Note: the PDK is modified. The flow below ran on IHP SG13G2 with a modified .lib file, in which the cells' delays, pin capacitances and power were randomly rescaled. The results are therefore not those of the original IHP SG13G2. The other PDK files (.lef, .gds, wire RC) are unchanged.

## config.mk

```make
export PLATFORM = ihp-sg13g2
export DESIGN_NAME = reg7_serial_tx_flat
export DESIGN_NICKNAME = d
export VERILOG_FILES = /design/src/rtl/reg7_tx_pkg.sv /design/src/rtl/reg7_serial_tx_if.sv /design/src/rtl/reg7_serial_tx_bit_timer.sv /design/src/rtl/reg7_serial_tx.sv /design/src/flat_wrapper.sv
export SDC_FILE = /design/constraint.sdc
export NUM_CORES = 1
export LEC_CHECK = 0
export BUFFER_PORTS_ARGS = -buffer_cell sg13g2_buf_2
export CAP_MARGIN = 30
export CORE_UTILIZATION = 38
export DETAILED_ROUTE_END_ITERATION = 12
export LIB_FILES = /design/modified/sg13g2_stdcell_typ_1p20V_25C.lib
export REMOVE_ABC_BUFFERS = 1
export SYNTH_ARGS = -nofsm -noshare
export SYNTH_HDL_FRONTEND = slang
export SYNTH_SLANG_ARGS = --single-unit
```

## constraint.sdc

```tcl
create_clock -name clk -period 1.37 [get_ports clk]
set_input_delay 0.274 -clock clk [delete_from_list [all_inputs] [get_ports clk]]
set_output_delay 0.274 -clock clk [all_outputs]
set_load 0.005 [all_outputs]
```

## src/rtl/reg7_tx_pkg.sv

```systemverilog
// Shared types and constants for the 7-bit register serial transmitter.
package reg7_tx_pkg;

  localparam int unsigned WORD_W   = 7;
  localparam int unsigned BITCNT_W = 3;
  localparam int unsigned CNT_W    = 8;

  typedef enum logic [2:0] {
    IDLE   = 3'd0,
    START  = 3'd1,
    DATA   = 3'd2,
    PARITY = 3'd3,
    STOP   = 3'd4
  } tx_state_t;

  // Frame length in clocks: start + data + optional parity + stop.
  function automatic int unsigned frame_len(input int unsigned cpb, input bit par_en);
    return (par_en ? WORD_W + 3 : WORD_W + 2) * cpb;
  endfunction

endpackage

```

## src/rtl/reg7_serial_tx_if.sv

```systemverilog
// Load/serial-line bundle between a register source and the serial transmitter.
interface reg7_serial_tx_if;
  import reg7_tx_pkg::*;

  logic              en;
  logic [WORD_W-1:0] d;
  logic              tx;
  logic              ready;
  logic              busy;
  logic              done;

  modport master (output en, d, input tx, ready, busy, done);
  modport slave  (input en, d, output tx, ready, busy, done);

endinterface

```

## src/rtl/reg7_serial_tx_bit_timer.sv

```systemverilog
// Per-bit cycle counter; bit_tick is high on the last cycle of each serial bit.
module bit_timer
  import reg7_tx_pkg::*;
#(
  parameter int unsigned CLKS_PER_BIT = 4
) (
  input  logic clk,
  input  logic reset,
  input  logic clr,
  output logic bit_tick,
  output logic tick_next_c
);

  localparam logic [CNT_W-1:0] LAST = CNT_W'(CLKS_PER_BIT - 1);

  logic [CNT_W-1:0] cnt;
  logic [CNT_W-1:0] cnt_next_c;

  always_comb begin
    cnt_next_c = cnt + CNT_W'(1);
    if (clr || (cnt == LAST)) cnt_next_c = '0;
  end

  // Lookahead lets the tick itself be a registered output, even at one clock per bit.
  assign tick_next_c = (cnt_next_c == LAST);

  always_ff @(posedge clk) begin
    if (!reset) begin
      cnt      <= '0;
      bit_tick <= 1'b0;
    end else begin
      cnt      <= cnt_next_c;
      bit_tick <= tick_next_c;
    end
  end

endmodule

```

## src/rtl/reg7_serial_tx.sv

```systemverilog
// Serialises a 7-bit register word as start, LSB-first data, optional even parity, stop.
module reg7_serial_tx
  import reg7_tx_pkg::*;
#(
  parameter int unsigned CLKS_PER_BIT = 4,
  parameter bit          PARITY_EN    = 1'b1
) (
  input  logic         clk,
  input  logic         reset,
  reg7_serial_tx_if.slave bus
);

  tx_state_t           state;
  logic [WORD_W-1:0]   shift;
  logic [BITCNT_W-1:0] bitcnt;
  logic                par;
  logic                tx_q;
  logic                ready_q;
  logic                busy_q;
  logic                done_q;
  logic                bit_tick;
  logic                tick_next_c;
  logic                clr_c;

  // Timer restarts on entry to every state; it is held at zero while idle.
  assign clr_c = (state == IDLE) || bit_tick;

  bit_timer #(.CLKS_PER_BIT(CLKS_PER_BIT)) u_timer (
    .clk         (clk),
    .reset       (reset),
    .clr         (clr_c),
    .bit_tick    (bit_tick),
    .tick_next_c (tick_next_c)
  );

  always_ff @(posedge clk) begin
    if (!reset) begin
      state   <= IDLE;
      shift   <= '0;
      bitcnt  <= '0;
      par     <= 1'b0;
      tx_q    <= 1'b1;
      ready_q <= 1'b0;
      busy_q  <= 1'b0;
      done_q  <= 1'b0;
    end else begin
      done_q <= 1'b0;
      case (state)
        IDLE: begin
          if (ready_q && bus.en) begin
            shift   <= bus.d;
            par     <= ^bus.d;
            state   <= START;
            tx_q    <= 1'b0;
            ready_q <= 1'b0;
            busy_q  <= 1'b1;
          end else begin
            tx_q    <= 1'b1;
            ready_q <= 1'b1;
            busy_q  <= 1'b0;
          end
        end
        START: begin
          if (bit_tick) begin
            state  <= DATA;
            tx_q   <= shift[0];
            bitcnt <= '0;
          end
        end
        DATA: begin
          if (bit_tick) begin
            if (bitcnt == BITCNT_W'(WORD_W - 1)) begin
              if (PARITY_EN) begin
                state <= PARITY;
                tx_q  <= par;
              end else begin
                state  <= STOP;
                tx_q   <= 1'b1;
                done_q <= tick_next_c;
              end
            end else begin
              shift  <= shift >> 1;
              tx_q   <= shift[1];
              bitcnt <= bitcnt + BITCNT_W'(1);
            end
          end
        end
        PARITY: begin
          if (bit_tick) begin
            state  <= STOP;
            tx_q   <= 1'b1;
            done_q <= tick_next_c;
          end
        end
        STOP: begin
          // done is raised one edge early so it lands on the final stop cycle.
          if (bit_tick) begin
            state   <= IDLE;
            tx_q    <= 1'b1;
            ready_q <= 1'b1;
            busy_q  <= 1'b0;
          end else begin
            done_q <= tick_next_c;
          end
        end
        default: begin
          state   <= IDLE;
          tx_q    <= 1'b1;
          ready_q <= 1'b0;
          busy_q  <= 1'b0;
        end
      endcase
    end
  end

  assign bus.tx    = tx_q;
  assign bus.ready = ready_q;
  assign bus.busy  = busy_q;
  assign bus.done  = done_q;

endmodule

```

## src/flat_wrapper.sv

```systemverilog
// flat-port wrapper written by rule: the top's interface ports become plain ports
module reg7_serial_tx_flat import reg7_tx_pkg::*;
#(
  parameter int unsigned CLKS_PER_BIT = 4,
  parameter bit          PARITY_EN    = 1'b1
)
  (clk, reset, bus_en, bus_d, bus_tx, bus_ready, bus_busy, bus_done);
  reg7_serial_tx_if bus_i ();
  input  logic clk;
  input  logic reset;
  input wire logic [$bits(bus_i.en)-1:0] bus_en;
  input wire logic [$bits(bus_i.d)-1:0] bus_d;
  output wire logic [$bits(bus_i.tx)-1:0] bus_tx;
  output wire logic [$bits(bus_i.ready)-1:0] bus_ready;
  output wire logic [$bits(bus_i.busy)-1:0] bus_busy;
  output wire logic [$bits(bus_i.done)-1:0] bus_done;
  assign bus_i.en = bus_en;
  assign bus_i.d = bus_d;
  assign bus_tx = bus_i.tx;
  assign bus_ready = bus_i.ready;
  assign bus_busy = bus_i.busy;
  assign bus_done = bus_i.done;
  reg7_serial_tx #(.CLKS_PER_BIT(CLKS_PER_BIT), .PARITY_EN(PARITY_EN)) u_core (.clk(clk), .reset(reset), .bus(bus_i));
endmodule
```

## ihp-sg13g2_excerpts/config.mk

```make
# Excerpt of ihp-sg13g2/config.mk
# A value set with ?= is a default, which the design's own settings replace.
export DONT_USE_CELLS += \
sg13g2_lgcp_1 \
sg13g2_sighold \
sg13g2_slgcp_1 \
sg13g2_dfrbp_2
export MIN_ROUTING_LAYER    ?= Metal2
export MAX_ROUTING_LAYER    ?= Metal5
```

## ihp-sg13g2_excerpts/tech.lef

```lef
# Excerpt of ihp-sg13g2/lef/sg13g2_tech.lef
LAYER Metal2
  TYPE ROUTING ;
  DIRECTION VERTICAL ;
  PITCH 0.48 ;
  WIDTH 0.20 ;
END Metal2
LAYER Metal3
  TYPE ROUTING ;
  DIRECTION HORIZONTAL ;
  PITCH 0.42 ;
  WIDTH 0.20 ;
END Metal3
LAYER Metal4
  TYPE ROUTING ;
  DIRECTION VERTICAL ;
  PITCH 0.48 ;
  WIDTH 0.20 ;
END Metal4
LAYER Metal5
  TYPE ROUTING ;
  DIRECTION HORIZONTAL ;
  PITCH 0.42 ;
  WIDTH 0.20 ;
END Metal5
# Excerpt of ihp-sg13g2/lef/sg13g2_stdcell.lef
SITE CoreSite
  CLASS CORE ;
  SIZE 0.48 BY 3.78 ;
END CoreSite
```

## ihp-sg13g2_excerpts/setRC.tcl

```tcl
# Excerpt of ihp-sg13g2/setRC.tcl
# Resistance in kohm and capacitance in pF, per um of wire. Final timing uses extracted values instead.
set_layer_rc -layer Metal2 -resistance 2.53519E-03 -capacitance 1.69121E-04
set_layer_rc -layer Metal3 -resistance 1.54329E-03 -capacitance 1.82832E-04
set_layer_rc -layer Metal4 -resistance 6.31424E-04 -capacitance 1.66454E-04
set_layer_rc -layer Metal5 -resistance 6.84051E-04 -capacitance 8.57431E-05
set_wire_rc -signal -resistance 2.07259E-03 -capacitance 1.73072E-04
set_wire_rc -clock -resistance 2.48603E-03 -capacitance 1.44812E-04
```

## ihp-sg13g2_excerpts/modified/cells.lib

```liberty
/* modified .lib: these are not the original PDK's values */
/* Excerpt of the modified library that the flow read. Cells: for some kinds of gate, the type with
   the most instances after synthesis of run 1. Some cells of the worst setup path after synthesis
   of run 1 are included. Some of that path's arcs have their delay table, with only the index
   points near the path's slews and loads. Where several tables fit an arc's edges, the slowest sets
   its delay; tables that set no delay on this path are left out. Further tables are examples, with
   their first few index points only. Everything else is left out. */
/* /design/modified/sg13g2_stdcell_typ_1p20V_25C.lib (modified) */
library (sg13g2_stdcell_typ_1p20V_25C) {
  delay_model : table_lookup;
  capacitive_load_unit (1,pf);
  leakage_power_unit : "1pW";
  time_unit : "1ns";
  voltage_unit : "1V";
  nom_voltage : 1.2;
  power_lut_template (POWER_7x7ds1) {
    variable_1 : input_transition_time;
    variable_2 : total_output_net_capacitance;
  }
  lu_table_template (TIMING_DELAY_7x7ds1) {
    variable_1 : input_net_transition;
    variable_2 : total_output_net_capacitance;
  }
  power_lut_template (passive_POWER_7x1ds1) {
    variable_1 : input_transition_time;
  }
  cell (sg13g2_a21oi_1) {
    area : 9.072;
    cell_leakage_power : 116.767;
    pin (Y) {
      direction : "output";
      function : "!((A1*A2)+B1)";
      max_capacitance : 0.3;
      internal_power () {
        related_pin : "B1";
        rise_power (POWER_7x7ds1) {
          index_1 ("0.0186, 0.0966");
          index_2 ("0.001, 0.0234");
          values ( \
            "0.00216068, 0.00259179", \
            "0.00210341, 0.00235201" \
          );
        }
      }
    }
    pin (A1) {
      direction : "input";
      capacitance : 0.00316462;
      rise_capacitance : 0.00313522;
      fall_capacitance : 0.00319402;
    }
    pin (A2) {
      direction : "input";
      capacitance : 0.00320196;
      rise_capacitance : 0.00325061;
      fall_capacitance : 0.00315332;
    }
    pin (B1) {
      direction : "input";
      capacitance : 0.0030222;
      rise_capacitance : 0.00309624;
      fall_capacitance : 0.00294818;
    }
  }
  cell (sg13g2_a221oi_1) {
    area : 14.5152;
    pin (Y) {
      direction : "output";
      function : "!((A1*A2)+(B1*B2)+C1)";
      max_capacitance : 0.3;
      timing () {
        related_pin : "A1";
        timing_sense : negative_unate;
        timing_type : combinational;
        when : "(A2 * B1 * !B2 * !C1)";
        cell_rise (TIMING_DELAY_7x7ds1) {
          index_1 ("0.0186, 0.0966");
          index_2 ("0.001, 0.0234");
          values ( \
            "0.146302, 0.42107", \
            "0.185138, 0.462786" \
          );
        }
      }
    }
    pin (A1) {
      direction : "input";
      capacitance : 0.00311488;
      rise_capacitance : 0.00308831;
      fall_capacitance : 0.00314144;
    }
    pin (A2) {
      direction : "input";
      capacitance : 0.00315259;
      rise_capacitance : 0.0032033;
      fall_capacitance : 0.0031019;
    }
    pin (B1) {
      direction : "input";
      capacitance : 0.00307076;
      rise_capacitance : 0.00306202;
      fall_capacitance : 0.00307949;
    }
    pin (B2) {
      direction : "input";
      capacitance : 0.00317162;
      rise_capacitance : 0.00323951;
      fall_capacitance : 0.00310374;
    }
    pin (C1) {
      direction : "input";
      capacitance : 0.0029987;
      rise_capacitance : 0.00308004;
      fall_capacitance : 0.00291735;
    }
  }
  cell (sg13g2_and2_1) {
    area : 9.072;
    cell_leakage_power : 191.278;
    pin (X) {
      direction : "output";
      function : "(A*B)";
      max_capacitance : 0.3;
    }
    pin (A) {
      direction : "input";
      capacitance : 0.00315277;
      rise_capacitance : 0.00315502;
      fall_capacitance : 0.00315052;
    }
    pin (B) {
      direction : "input";
      capacitance : 0.00314479;
      rise_capacitance : 0.00321098;
      fall_capacitance : 0.0030786;
    }
  }
  cell (sg13g2_and4_2) {
    area : 16.3296;
    pin (X) {
      direction : "output";
      function : "(A*B*C*D)";
      max_capacitance : 0.6;
      timing () {
        related_pin : "D";
        timing_sense : positive_unate;
        timing_type : combinational;
        cell_rise (TIMING_DELAY_7x7ds1) {
          index_1 ("0.0966, 0.174");
          index_2 ("0.001, 0.0468, 0.078");
          values ( \
            "0.239852, 0.361027, 0.419362", \
            "0.266341, 0.388492, 0.446626" \
          );
        }
      }
    }
    pin (A) {
      direction : "input";
      capacitance : 0.00294335;
      rise_capacitance : 0.00293254;
      fall_capacitance : 0.00295418;
    }
    pin (B) {
      direction : "input";
      capacitance : 0.0030908;
      rise_capacitance : 0.00313933;
      fall_capacitance : 0.00304228;
    }
    pin (C) {
      direction : "input";
      capacitance : 0.00308808;
      rise_capacitance : 0.0031481;
      fall_capacitance : 0.00302807;
    }
    pin (D) {
      direction : "input";
      capacitance : 0.0030964;
      rise_capacitance : 0.00316809;
      fall_capacitance : 0.00302472;
    }
  }
  cell (sg13g2_buf_2) {
    area : 9.072;
    cell_leakage_power : 370.352;
    pin (X) {
      direction : "output";
      function : "A";
      max_capacitance : 0.6;
      timing () {
        related_pin : "A";
        timing_sense : positive_unate;
        timing_type : combinational;
        cell_rise (TIMING_DELAY_7x7ds1) {
          index_1 ("0.0186, 0.0966, 0.174");
          index_2 ("0.001, 0.0468, 0.078");
          values ( \
            "0.067282, 0.151442, 0.20396", \
            "0.11221, 0.197668, 0.250128", \
            "0.14128, 0.228515, 0.281056" \
          );
        }
      }
    }
    pin (A) {
      direction : "input";
      capacitance : 0.00277642;
      rise_capacitance : 0.00282278;
      fall_capacitance : 0.00273005;
    }
  }
  cell (sg13g2_dfrbpq_1) {
    area : 48.9888;
    cell_leakage_power : 576.883;
    pin (Q) {
      direction : "output";
      function : "IQ";
      max_capacitance : 0.3;
      timing () {
        related_pin : "CLK";
        timing_sense : non_unate;
        timing_type : rising_edge;
        cell_rise (TIMING_DELAY_7x7ds1) {
          index_1 ("0.0186, 0.0966");
          index_2 ("0.001, 0.0234, 0.039, 0.0648");
          values ( \
            "0.17038, 0.241496, 0.28871, 0.367049", \
            "0.211332, 0.283075, 0.330416, 0.408364" \
          );
        }
      }
    }
    pin (CLK) {
      direction : "input";
      capacitance : 0.00276968;
      rise_capacitance : 0.00296935;
      fall_capacitance : 0.00253673;
      internal_power () {
        rise_power (passive_POWER_7x1ds1) {
          index_1 ("0.0186, 0.0966");
          values ( \
            "0.00850604, 0.00820859" \
          );
        }
      }
    }
    pin (D) {
      direction : "input";
      capacitance : 0.00141962;
      rise_capacitance : 0.00140953;
      fall_capacitance : 0.00142972;
    }
    pin (RESET_B) {
      direction : "input";
      capacitance : 0.00508666;
      rise_capacitance : 0.00509659;
      fall_capacitance : 0.00507838;
    }
    ff (IQ,IQN) {
      clear : "RESET_B'";
      clocked_on : "CLK";
      next_state : "D";
    }
  }
  cell (sg13g2_inv_1) {
    area : 5.4432;
    cell_leakage_power : 126.006;
    pin (Y) {
      direction : "output";
      function : "!(A)";
      max_capacitance : 0.3;
      timing () {
        related_pin : "A";
        timing_sense : negative_unate;
        timing_type : combinational;
        cell_rise (TIMING_DELAY_7x7ds1) {
          index_1 ("0.0186, 0.0966, 0.174");
          index_2 ("0.001, 0.0234, 0.039");
          values ( \
            "0.0372221, 0.153663, 0.231928", \
            "0.0720985, 0.230556, 0.311939", \
            "0.0895213, 0.291464, 0.382339" \
          );
        }
      }
    }
    pin (A) {
      direction : "input";
      capacitance : 0.00384238;
      rise_capacitance : 0.00391173;
      fall_capacitance : 0.00377305;
    }
  }
  cell (sg13g2_mux2_1) {
    area : 18.144;
    pin (X) {
      direction : "output";
      function : "(!S*A0)+(S*A1)";
      max_capacitance : 0.3;
      timing () {
        related_pin : "S";
        timing_sense : positive_unate;
        timing_type : combinational;
        when : "(!A0 * A1)";
        cell_fall (TIMING_DELAY_7x7ds1) {
          index_1 ("0.174, 0.3294");
          index_2 ("0.001, 0.0234");
          values ( \
            "0.171936, 0.244102", \
            "0.20803, 0.283814" \
          );
        }
      }
    }
    pin (A0) {
      direction : "input";
      capacitance : 0.00383716;
      rise_capacitance : 0.00389575;
      fall_capacitance : 0.00377855;
    }
    pin (A1) {
      direction : "input";
      capacitance : 0.00398076;
      rise_capacitance : 0.00403912;
      fall_capacitance : 0.0039224;
    }
    pin (S) {
      direction : "input";
      capacitance : 0.00696943;
      rise_capacitance : 0.00703329;
      fall_capacitance : 0.00690556;
    }
  }
  cell (sg13g2_mux2_2) {
    area : 19.9584;
    cell_leakage_power : 433.009;
    pin (X) {
      direction : "output";
      function : "(!S*A0)+(S*A1)";
      max_capacitance : 0.6;
    }
    pin (A0) {
      direction : "input";
      capacitance : 0.00382547;
      rise_capacitance : 0.00387994;
      fall_capacitance : 0.00377099;
    }
    pin (A1) {
      direction : "input";
      capacitance : 0.00396787;
      rise_capacitance : 0.00402253;
      fall_capacitance : 0.00391321;
    }
    pin (S) {
      direction : "input";
      capacitance : 0.00695821;
      rise_capacitance : 0.00702227;
      fall_capacitance : 0.00689414;
    }
  }
  cell (sg13g2_nand2_1) {
    area : 7.2576;
    cell_leakage_power : 114.556;
    pin (Y) {
      direction : "output";
      function : "!(A*B)";
      max_capacitance : 0.3;
    }
    pin (A) {
      direction : "input";
      capacitance : 0.00314566;
      rise_capacitance : 0.00319113;
      fall_capacitance : 0.0031002;
    }
    pin (B) {
      direction : "input";
      capacitance : 0.00324615;
      rise_capacitance : 0.00337467;
      fall_capacitance : 0.00311762;
    }
  }
  cell (sg13g2_nand3_1) {
    area : 9.072;
    pin (Y) {
      direction : "output";
      function : "!(A*B*C)";
      max_capacitance : 0.3;
      timing () {
        related_pin : "C";
        timing_sense : negative_unate;
        timing_type : combinational;
        cell_fall (TIMING_DELAY_7x7ds1) {
          index_1 ("0.0186, 0.0966");
          index_2 ("0.001, 0.0234");
          values ( \
            "0.0577226, 0.194438", \
            "0.0837218, 0.226001" \
          );
        }
      }
    }
    pin (A) {
      direction : "input";
      capacitance : 0.00313895;
      rise_capacitance : 0.00317816;
      fall_capacitance : 0.00309974;
    }
    pin (B) {
      direction : "input";
      capacitance : 0.00328034;
      rise_capacitance : 0.00339525;
      fall_capacitance : 0.00316544;
    }
    pin (C) {
      direction : "input";
      capacitance : 0.0032473;
      rise_capacitance : 0.00337927;
      fall_capacitance : 0.00311532;
    }
  }
  cell (sg13g2_nor2_1) {
    area : 7.2576;
    cell_leakage_power : 93.7036;
    pin (Y) {
      direction : "output";
      function : "!(A+B)";
      max_capacitance : 0.3;
      timing () {
        related_pin : "A";
        timing_sense : negative_unate;
        timing_type : combinational;
        cell_rise (TIMING_DELAY_7x7ds1) {
          index_1 ("0.0186, 0.0966, 0.174");
          index_2 ("0.001, 0.0234");
          values ( \
            "0.0423674, 0.174646", \
            "0.0662667, 0.20608", \
            "0.0792527, 0.233508" \
          );
        }
      }
    }
    pin (A) {
      direction : "input";
      capacitance : 0.00364882;
      rise_capacitance : 0.00361462;
      fall_capacitance : 0.00368302;
    }
    pin (B) {
      direction : "input";
      capacitance : 0.00350287;
      rise_capacitance : 0.00359132;
      fall_capacitance : 0.00341441;
    }
  }
  cell (sg13g2_o21ai_1) {
    area : 9.072;
    cell_leakage_power : 148.169;
    pin (Y) {
      direction : "output";
      function : "!((A1+A2)*B1)";
      max_capacitance : 0.3;
      timing () {
        related_pin : "A1";
        timing_sense : negative_unate;
        timing_type : combinational;
        cell_rise (TIMING_DELAY_7x7ds1) {
          index_1 ("0.0186, 0.0966, 0.174");
          index_2 ("0.001, 0.0234, 0.039");
          values ( \
            "0.0802098, 0.268352, 0.397181", \
            "0.114418, 0.307238, 0.436406", \
            "0.136661, 0.340518, 0.470159" \
          );
        }
      }
      internal_power () {
        related_pin : "B1";
        rise_power (POWER_7x7ds1) {
          index_1 ("0.0186, 0.0966, 0.174");
          index_2 ("0.001, 0.0234, 0.039");
          values ( \
            "0.00189875, 0.00247455, 0.002466", \
            "0.0017268, 0.00220992, 0.00225361", \
            "0.00189305, 0.00204774, 0.00220062" \
          );
        }
      }
    }
    pin (A1) {
      direction : "input";
      capacitance : 0.0043493;
      rise_capacitance : 0.00446879;
      fall_capacitance : 0.00422981;
    }
    pin (A2) {
      direction : "input";
      capacitance : 0.00430937;
      rise_capacitance : 0.00455053;
      fall_capacitance : 0.00406822;
    }
    pin (B1) {
      direction : "input";
      capacitance : 0.00414042;
      rise_capacitance : 0.00425651;
      fall_capacitance : 0.00402434;
    }
  }
  cell (sg13g2_or2_1) {
    area : 9.072;
    cell_leakage_power : 218.3;
    pin (X) {
      direction : "output";
      function : "(A+B)";
      max_capacitance : 0.3;
      timing () {
        related_pin : "A";
        timing_sense : positive_unate;
        timing_type : combinational;
        cell_rise (TIMING_DELAY_7x7ds1) {
          index_1 ("0.0186, 0.0966");
          index_2 ("0.001, 0.0234, 0.039");
          values ( \
            "0.0755314, 0.163937, 0.222137", \
            "0.125331, 0.214438, 0.272709" \
          );
        }
      }
    }
    pin (A) {
      direction : "input";
      capacitance : 0.00320937;
      rise_capacitance : 0.00319709;
      fall_capacitance : 0.00322165;
    }
    pin (B) {
      direction : "input";
      capacitance : 0.00298626;
      rise_capacitance : 0.00305365;
      fall_capacitance : 0.00291885;
    }
  }
  cell (sg13g2_tiehi) {
    area : 7.2576;
    cell_leakage_power : 103.358;
    pin (L_HI) {
      direction : "output";
      function : "1";
    }
  }
  cell (sg13g2_xnor2_1) {
    area : 14.5152;
    cell_leakage_power : 309.68;
    pin (Y) {
      direction : "output";
      function : "!(A^B)";
      max_capacitance : 0.3;
      timing () {
        related_pin : "A";
        timing_sense : non_unate;
        timing_type : combinational;
        cell_rise (TIMING_DELAY_7x7ds1) {
          index_1 ("0.0186, 0.0966");
          index_2 ("0.001, 0.0234");
          values ( \
            "0.0783304, 0.268438", \
            "0.11799, 0.31476" \
          );
        }
      }
    }
    pin (A) {
      direction : "input";
      capacitance : 0.00668993;
      rise_capacitance : 0.00672943;
      fall_capacitance : 0.00665043;
    }
    pin (B) {
      direction : "input";
      capacitance : 0.00605509;
      rise_capacitance : 0.00608044;
      fall_capacitance : 0.00602974;
    }
  }
}
```

Results with the modified .lib:
# Cells and area after synthesis of run 1, for the excerpt's cell types

Instances and area:

| library cell                  | count | area of all instances (um^2) |
|---|---|---|
| dfrbpq_1                      | 27    | 1322.7 |
| a21oi_1                       | 17    | 154.2 |
| o21ai_1                       | 13    | 117.9 |
| nor2_1                        | 13    | 94.3 |
| nand2_1                       | 12    | 87.1 |
| xnor2_1                       | 8     | 116.1 |
| or2_1                         | 6     | 54.4 |
| mux2_2                        | 4     | 79.8 |
| mux2_1                        | 4     | 72.6 |
| inv_1                         | 4     | 21.8 |
| and2_1                        | 3     | 27.2 |
| buf_2                         | 3     | 27.2 |
| nand3_1                       | 3     | 27.2 |
| a221oi_1                      | 2     | 29.0 |
| and4_2                        | 1     | 16.3 |
| tiehi                         | 1     | 7.3 |
| types not in the excerpt (16) | 46    | 547.9 |
| all cells                     | 167   | 2803.2 |

# Slew, load and delay along the worst setup path after synthesis of run 1

OpenSTA, ideal clock, no wires.

Kind: flip-flop to flip-flop
Clock arrival at the launching flip-flop: 0.0000 ns

Arc by arc:

| library cell | arc      | edges        | input transition (ns) | fanout | load (pF) | arc delay (ns) |
|---|---|---|---|---|---|---|
| dfrbpq_1     | CLK -> Q | rise -> rise | 0.0000                | 6      | 0.0235    | 0.2318 |
| and4_2       | D -> X   | rise -> rise | 0.1128                | 5      | 0.0198    | 0.2952 |
| nand3_1      | C -> Y   | rise -> fall | 0.0917                | 4      | 0.0191    | 0.1970 |
| mux2_1       | S -> X   | fall -> fall | 0.1866                | 2      | 0.0063    | 0.1920 |
| a221oi_1     | A1 -> Y  | fall -> rise | 0.0483                | 1      | 0.0014    | 0.1661 |

Arrival time: 1.0821 ns
Required time: 1.2015 ns
Path slack: 0.1194 ns

Results with the modified .lib:
==> out/metrics.yaml, run 1 <==
drtPass1Iterations: 4
start_kind: "flop"
placed_cells: 216
final_cells: 223
cp.arrival_ns: 1.37
ys.flop_type: "dfrbpq_1"
io_pins: 14
min_from: "bus_d[6]"
ys_ff_latch: 27
fin_skew_ns: 0.006226
antenna_found_initial: 0
fin_ws_ns: 0.1061
utilization_pct: 45.48
drv_fanout: 0
min_period_ns: 1.264
relSlewSlack_pct: 88.40
die_area_mm2: 0.01461
cts_tree: "built"
drv_slew: 0
status: "completed"
period_share_pct: 92.25
layout-drive-gt1-share_pct: 13.00
post-place-ws_ns: 0.1110
powerDensity_mw_per_mm2: 383.0
hold_buffers: 0
tightestPinTransition_ns: 0.2909
root_buffer: "buf_4"
drv_cap: 0
cp-startpoint: "u_core.u_timer.cnt[0]"
taps: 0
dp_hpwl_mm: 3.413
hold_class: "primary input to flop"
globalRouteOverflowTotal: 0
criticalPathCategory: "flop to flop"
crit_path_end_kind: "flop"
syn_inst: 167
clk_latency_ns: 0.24
ys.warnings.count: 1
cts_buffer_depth: 2
fmax_mhz: 791.2
htreeDepth: 2
hold_viol: 0
die_y_um: 120.9
rows: 22
path_clk_slew_ns: 0.06
cts_buffers: 5
drtAntennaViolNets: 0
final_cell_mix: "dfrbpq_1 (27), tiehi (27), a21oi_1 (17), buf_2 (17), buf_1 (15)"
antenna_cells: 0
syn_avg_cell_area_um2: 16.79
wl_metal2_mm: 2.265
portBuffers: 13
required_ns: 1.48
place_congestion: 0.4772
core_mm2: 0.007105
grt_pass1_wl_mm: 7.272
wl_metal3_mm: 2.008
die_x_um: 120.9
critPathMaxFanout: 6
rr_startpoint: "u_core.u_timer.cnt[0]"
grt_pass1_vias: 1313
grt_max_degree: 9
viasPerCell: 5.659
syn_to_final_growth_pct: 15.28
syn_area_mm2: 0.002803
vias: 1262
cts_sinks: 27
final_nets: 234
leakage_uw: 0.4324
fill_cells: 443
wire_per_inst_um: 19.45
ys_types: 32
peakVddDrop_mv: 3.757
drc: 0
wl_mm: 4.337
final-setup-viol-count: 0
start_util_pct: 39.45
wl_metal4_um: 63
ys_seq_area_share_pct: 47.19
grtUsageTotal_pct: 4.403
drt_iter0_markers: 26
[kinds of logic (layout without fill, tap and decap cells)]
group           after synthesis  count (layout)  share of synthesized area (%)
simple gates                 71              71                          23.56
compound gates               34              34                          11.58
flops                        27              27                          47.19
xor+xnor                     15              15                          7.767
buf+inv                      11              41                          4.207
mux                           8               8                          5.437
other cells                   1              27                         0.2589
[report_power, final]
group | internal (uW) | switching, uW | total (uW)
clock network | 106 | 169 | 275
registers | 834 | 11.9 | 846
logic | 46.5 | 70.0 | 117
total | 986 | 251 | 1240
[layout make-up]
type,count,area (um2),area share [%]
repair buffers,31,254.0,7.861
tie cells,27,196.0,6.064
clock buffers,6,81.65,2.527
multi-input cells,128,1355,41.94
flip-flops and latches,27,1323,40.93
inverters,4,21.77,0.6738
[metrics by stage]
| stage | cell area [um2] | hold slack, ns | power, uW | TNS (ns) |
|---|---|---|---|---|
| 2_1_floorplan | 2896 | 0.3015 | 937.1 | -0.6808 |
| 5_1_grt | 3231 | 0.2706 | 1295 | -0.004631 |
| 4_1_cts | 3222 | 0.2631 | 1248 | 0 |
| 6_report | 3231 | 0.2695 | 1238 | 0 |
| 3_3_place_gp | 3141 | 0.3271 | 974.6 | 0 |
| 3_5_place_dp | 3141 | 0.3309 | 975.3 | 0 |
[metal layers]
| layer | GRT usage [%] | share of wire, % | vias up |
|---|---|---|---|
| Metal4 | 0 | 1.5 | 0 |
| Metal1 | - | - | 689 |
| Metal3 | 7.740 | 46 | 17 |
| Metal5 | 0 | 0 | - |
| Metal2 | 10.11 | 52 | 556 |
[what timing repair did]
action                                  in CTS  in global routing
endpoints found under the setup margin       0                  3
gates resized for setup                      0                  1
setup buffers                                0                  1
[worst paths after layout]
path	to	slack [ns]	cells after the start
worst max-delay path	u_core.u_timer.cnt[7]	0.11	5
worst min-delay path	u_core.shift[6]	0.27	3
worst max register to register	u_core.u_timer.cnt[7]	0.11	5
worst min register to register	u_core.par	0.34	2
[critical path: stages (launching register included)]
cell      delay (ns)
dfrbpq_1        0.29
and4_2          0.28
buf_1           0.15
nand4_1         0.16
xor2_1          0.19
nor2_1          0.06
[synth_stat cells, types with 2 or more instances]
master	number	area, um2
mux2_1	4	72.58
a21oi_1	17	154.2
buf_8	2	47.17
nor4_1	4	43.55
nand3_1	3	27.22
buf_2	3	27.22
nor2b_1	3	27.22
inv_1	4	21.77
xor2_1	7	101.6
and2_1	3	27.22
dfrbpq_1	27	1323
nand3b_1	8	101.6
or2_1	6	54.43
xnor2_1	8	116.1
o21ai_1	13	117.9
nand2_1	12	87.09
nor3_1	7	63.50
nand2b_1	4	36.29
a221oi_1	2	29.03
mux2_2	4	79.83
nand4_1	3	32.66
nor2_1	13	94.35
[sequential cells by signal, indices dropped and copies added, names as in the netlist]
signal,flops
u_core.bitcnt,3
u_core.bus.tx,1
u_core.state,3
u_core.shift,7
u_core.par,1
u_core.bus.done,1
u_core.bus.ready,1
u_core.u_timer.cnt,8
u_core.bus.busy,1
u_core.u_timer.bit_tick,1
Power figures use the tool's default switching activity.
==> run 2, diff against run 1 <==
--- a/config.mk
+++ b/config.mk
@@ -10,7 +10,6 @@
 export CORE_UTILIZATION = 38
 export DETAILED_ROUTE_END_ITERATION = 12
 export LIB_FILES = /design/modified/sg13g2_stdcell_typ_1p20V_25C.lib
-export REMOVE_ABC_BUFFERS = 1
 export SYNTH_ARGS = -nofsm -noshare
 export SYNTH_HDL_FRONTEND = slang
 export SYNTH_SLANG_ARGS = --single-unit
Results with the modified .lib:
==> run 2 against run 1 <==
Compared with the run above:
- clock power rose by 3%
- final area fell by 0.17%
- power rose by 0.56%
- worst setup slack improved by 0.014 ns
- cell count did not move
- via count rose by 1.9%
- combinational power barely moved
- worst hold slack got worse by 0.0063 ns
- fmax rose by 1.1%
- sequential share of layout area rose by 0.069 points
- largest power group unchanged
==> out/metrics.yaml, run 2 (same netlist as run 1, synthesis figures left out) <==
rows: 22
grt_pass1_vias: 1358
fmax_mhz: 800.3
start_util_pct: 39.45
final_nets: 234
largest_reg_flops: 8
antenna_found_initial: 0
top_regs: "u_core.u_timer.cnt: 8 flops, u_core.shift: 7 flops"
viasPerCell: 5.767
fin_skew_ns: 0.007544
drc: 0
layout-drive-gt1-share_pct: 11.66
required_ns: 1.47
die_y_um: 120.9
drtPass1Iterations: 4
tightestPinTransition_ns: 0.2443
core_mm2: 0.007105
taps: 0
grt_pass1_wl_mm: 7.279
cts_tree: "built"
globalRouteOverflowTotal: 0
final_cell_mix: "dfrbpq_1 (27), tiehi (27), buf_1 (18), a21oi_1 (17), buf_2 (14)"
grtUsageTotal_pct: 4.453
fin_area_mm2: 0.003226
grt_max_degree: 9
powerDensity_mw_per_mm2: 385.8
drv_slew: 0
criticalPathCategory: "flop to flop"
final-setup-viol-count: 0
vias: 1286
peakVddDrop_mv: 2.124
start_kind: "flop"
hold_class: "primary input to flop"
drv_fanout: 0
hold_buffers: 0
antenna_cells: 0
power_uw: 1245
drtAntennaViolNets: 0
dp_hpwl_mm: 3.489
relSlewSlack_pct: 90.26
cts_buffers: 5
io_pins: 14
cts_setup_buffers: 0
status: "completed"
leakage_uw: 0.4298
hold_viol: 0
crit_path_end_kind: "flop"
ctsResizeCount: 0
setup_tns_ns: 0
portBuffers: 13
cts_sinks: 27
path_clk_slew_ns: 0.07
root_buffer: "buf_4"
syn_to_final_growth_pct: 15.08
die_area_mm2: 0.01461
wl_mm: 4.388
clk_latency_ns: 0.25
drv_cap: 0
period_share_pct: 91.21
largest-register: "u_core.u_timer.cnt"
min_period_ns: 1.250
cp.arrival_ns: 1.35
drt_iter0_markers: 66
wire_per_inst_um: 19.68
critPathMaxFanout: 7
rsz0062_at_grt: "false"
cts_buffer_depth: 2
place_congestion: 0.4672
place_area_mm2: 0.003144
htreeDepth: 2
die_x_um: 120.9
## run 2: changes by cell type in the layout (fill, tap and decap cells not counted)
cell	before	now
buf_1	15	18
buf_2	17	14
## run 2: layout make-up
class | count | area, um2
repair buffers | 31 | 248.6
multi-input cells | 128 | 1355
clock buffers | 6 | 81.65
fillers | 452 | 3879
flip-flops and latches | 27 | 1323
inverters | 4 | 21.77
tie cells | 27 | 196.0
## run 2: worst max-delay path, stage by stage (launching register included)
cell,delay (ns)
dfrbpq_1,0.28
buf_1,0.26
buf_1,0.22
mux2_1,0.14
nand3b_1,0.09
a21oi_1,0.12
## run 2: power breakdown
group	switching [uW]	internal, uW	total, uW
clock network	176	106	282
logic	68.7	46.2	115
registers	13.8	834	848
## run 2: metrics by stage
stage	util [%]	cells	setup WS, ns	hold slack (ns)
2_1_floorplan	-	193	0.1194	0.3015
3_3_place_gp	44.25	217	0.1386	0.3184
3_5_place_dp	44.25	217	0.1248	0.3252
4_1_cts	45.40	223	0.09723	0.2644
5_1_grt	45.40	223	0.001227	0.2607
6_report	45.40	223	0.1204	0.2632
## run 2: final timing paths
check	start	endpoint	slack (ns)	cells after the start
setup / recovery	u_core.state[1]	u_core.shift[2]	0.12	5
hold / removal	bus_d[6]	u_core.shift[6]	0.26	3
hold reg to reg	u_core.par	u_core.par	0.34	2
setup reg to reg	u_core.state[1]	u_core.shift[2]	0.12	5
## run 2: metal layers
metal / wire length, um / GRT usage [%] / vias to the layer above / part of all wire, %
Metal2: 2246 / 9.944 / 584 / 51
Metal4: 38 / 0 / 0 / 0.87
Metal3: 2103 / 8.041 / 12 / 48
Metal1: - / - / 690 / -
Metal5: 0 / 0 / - / 0
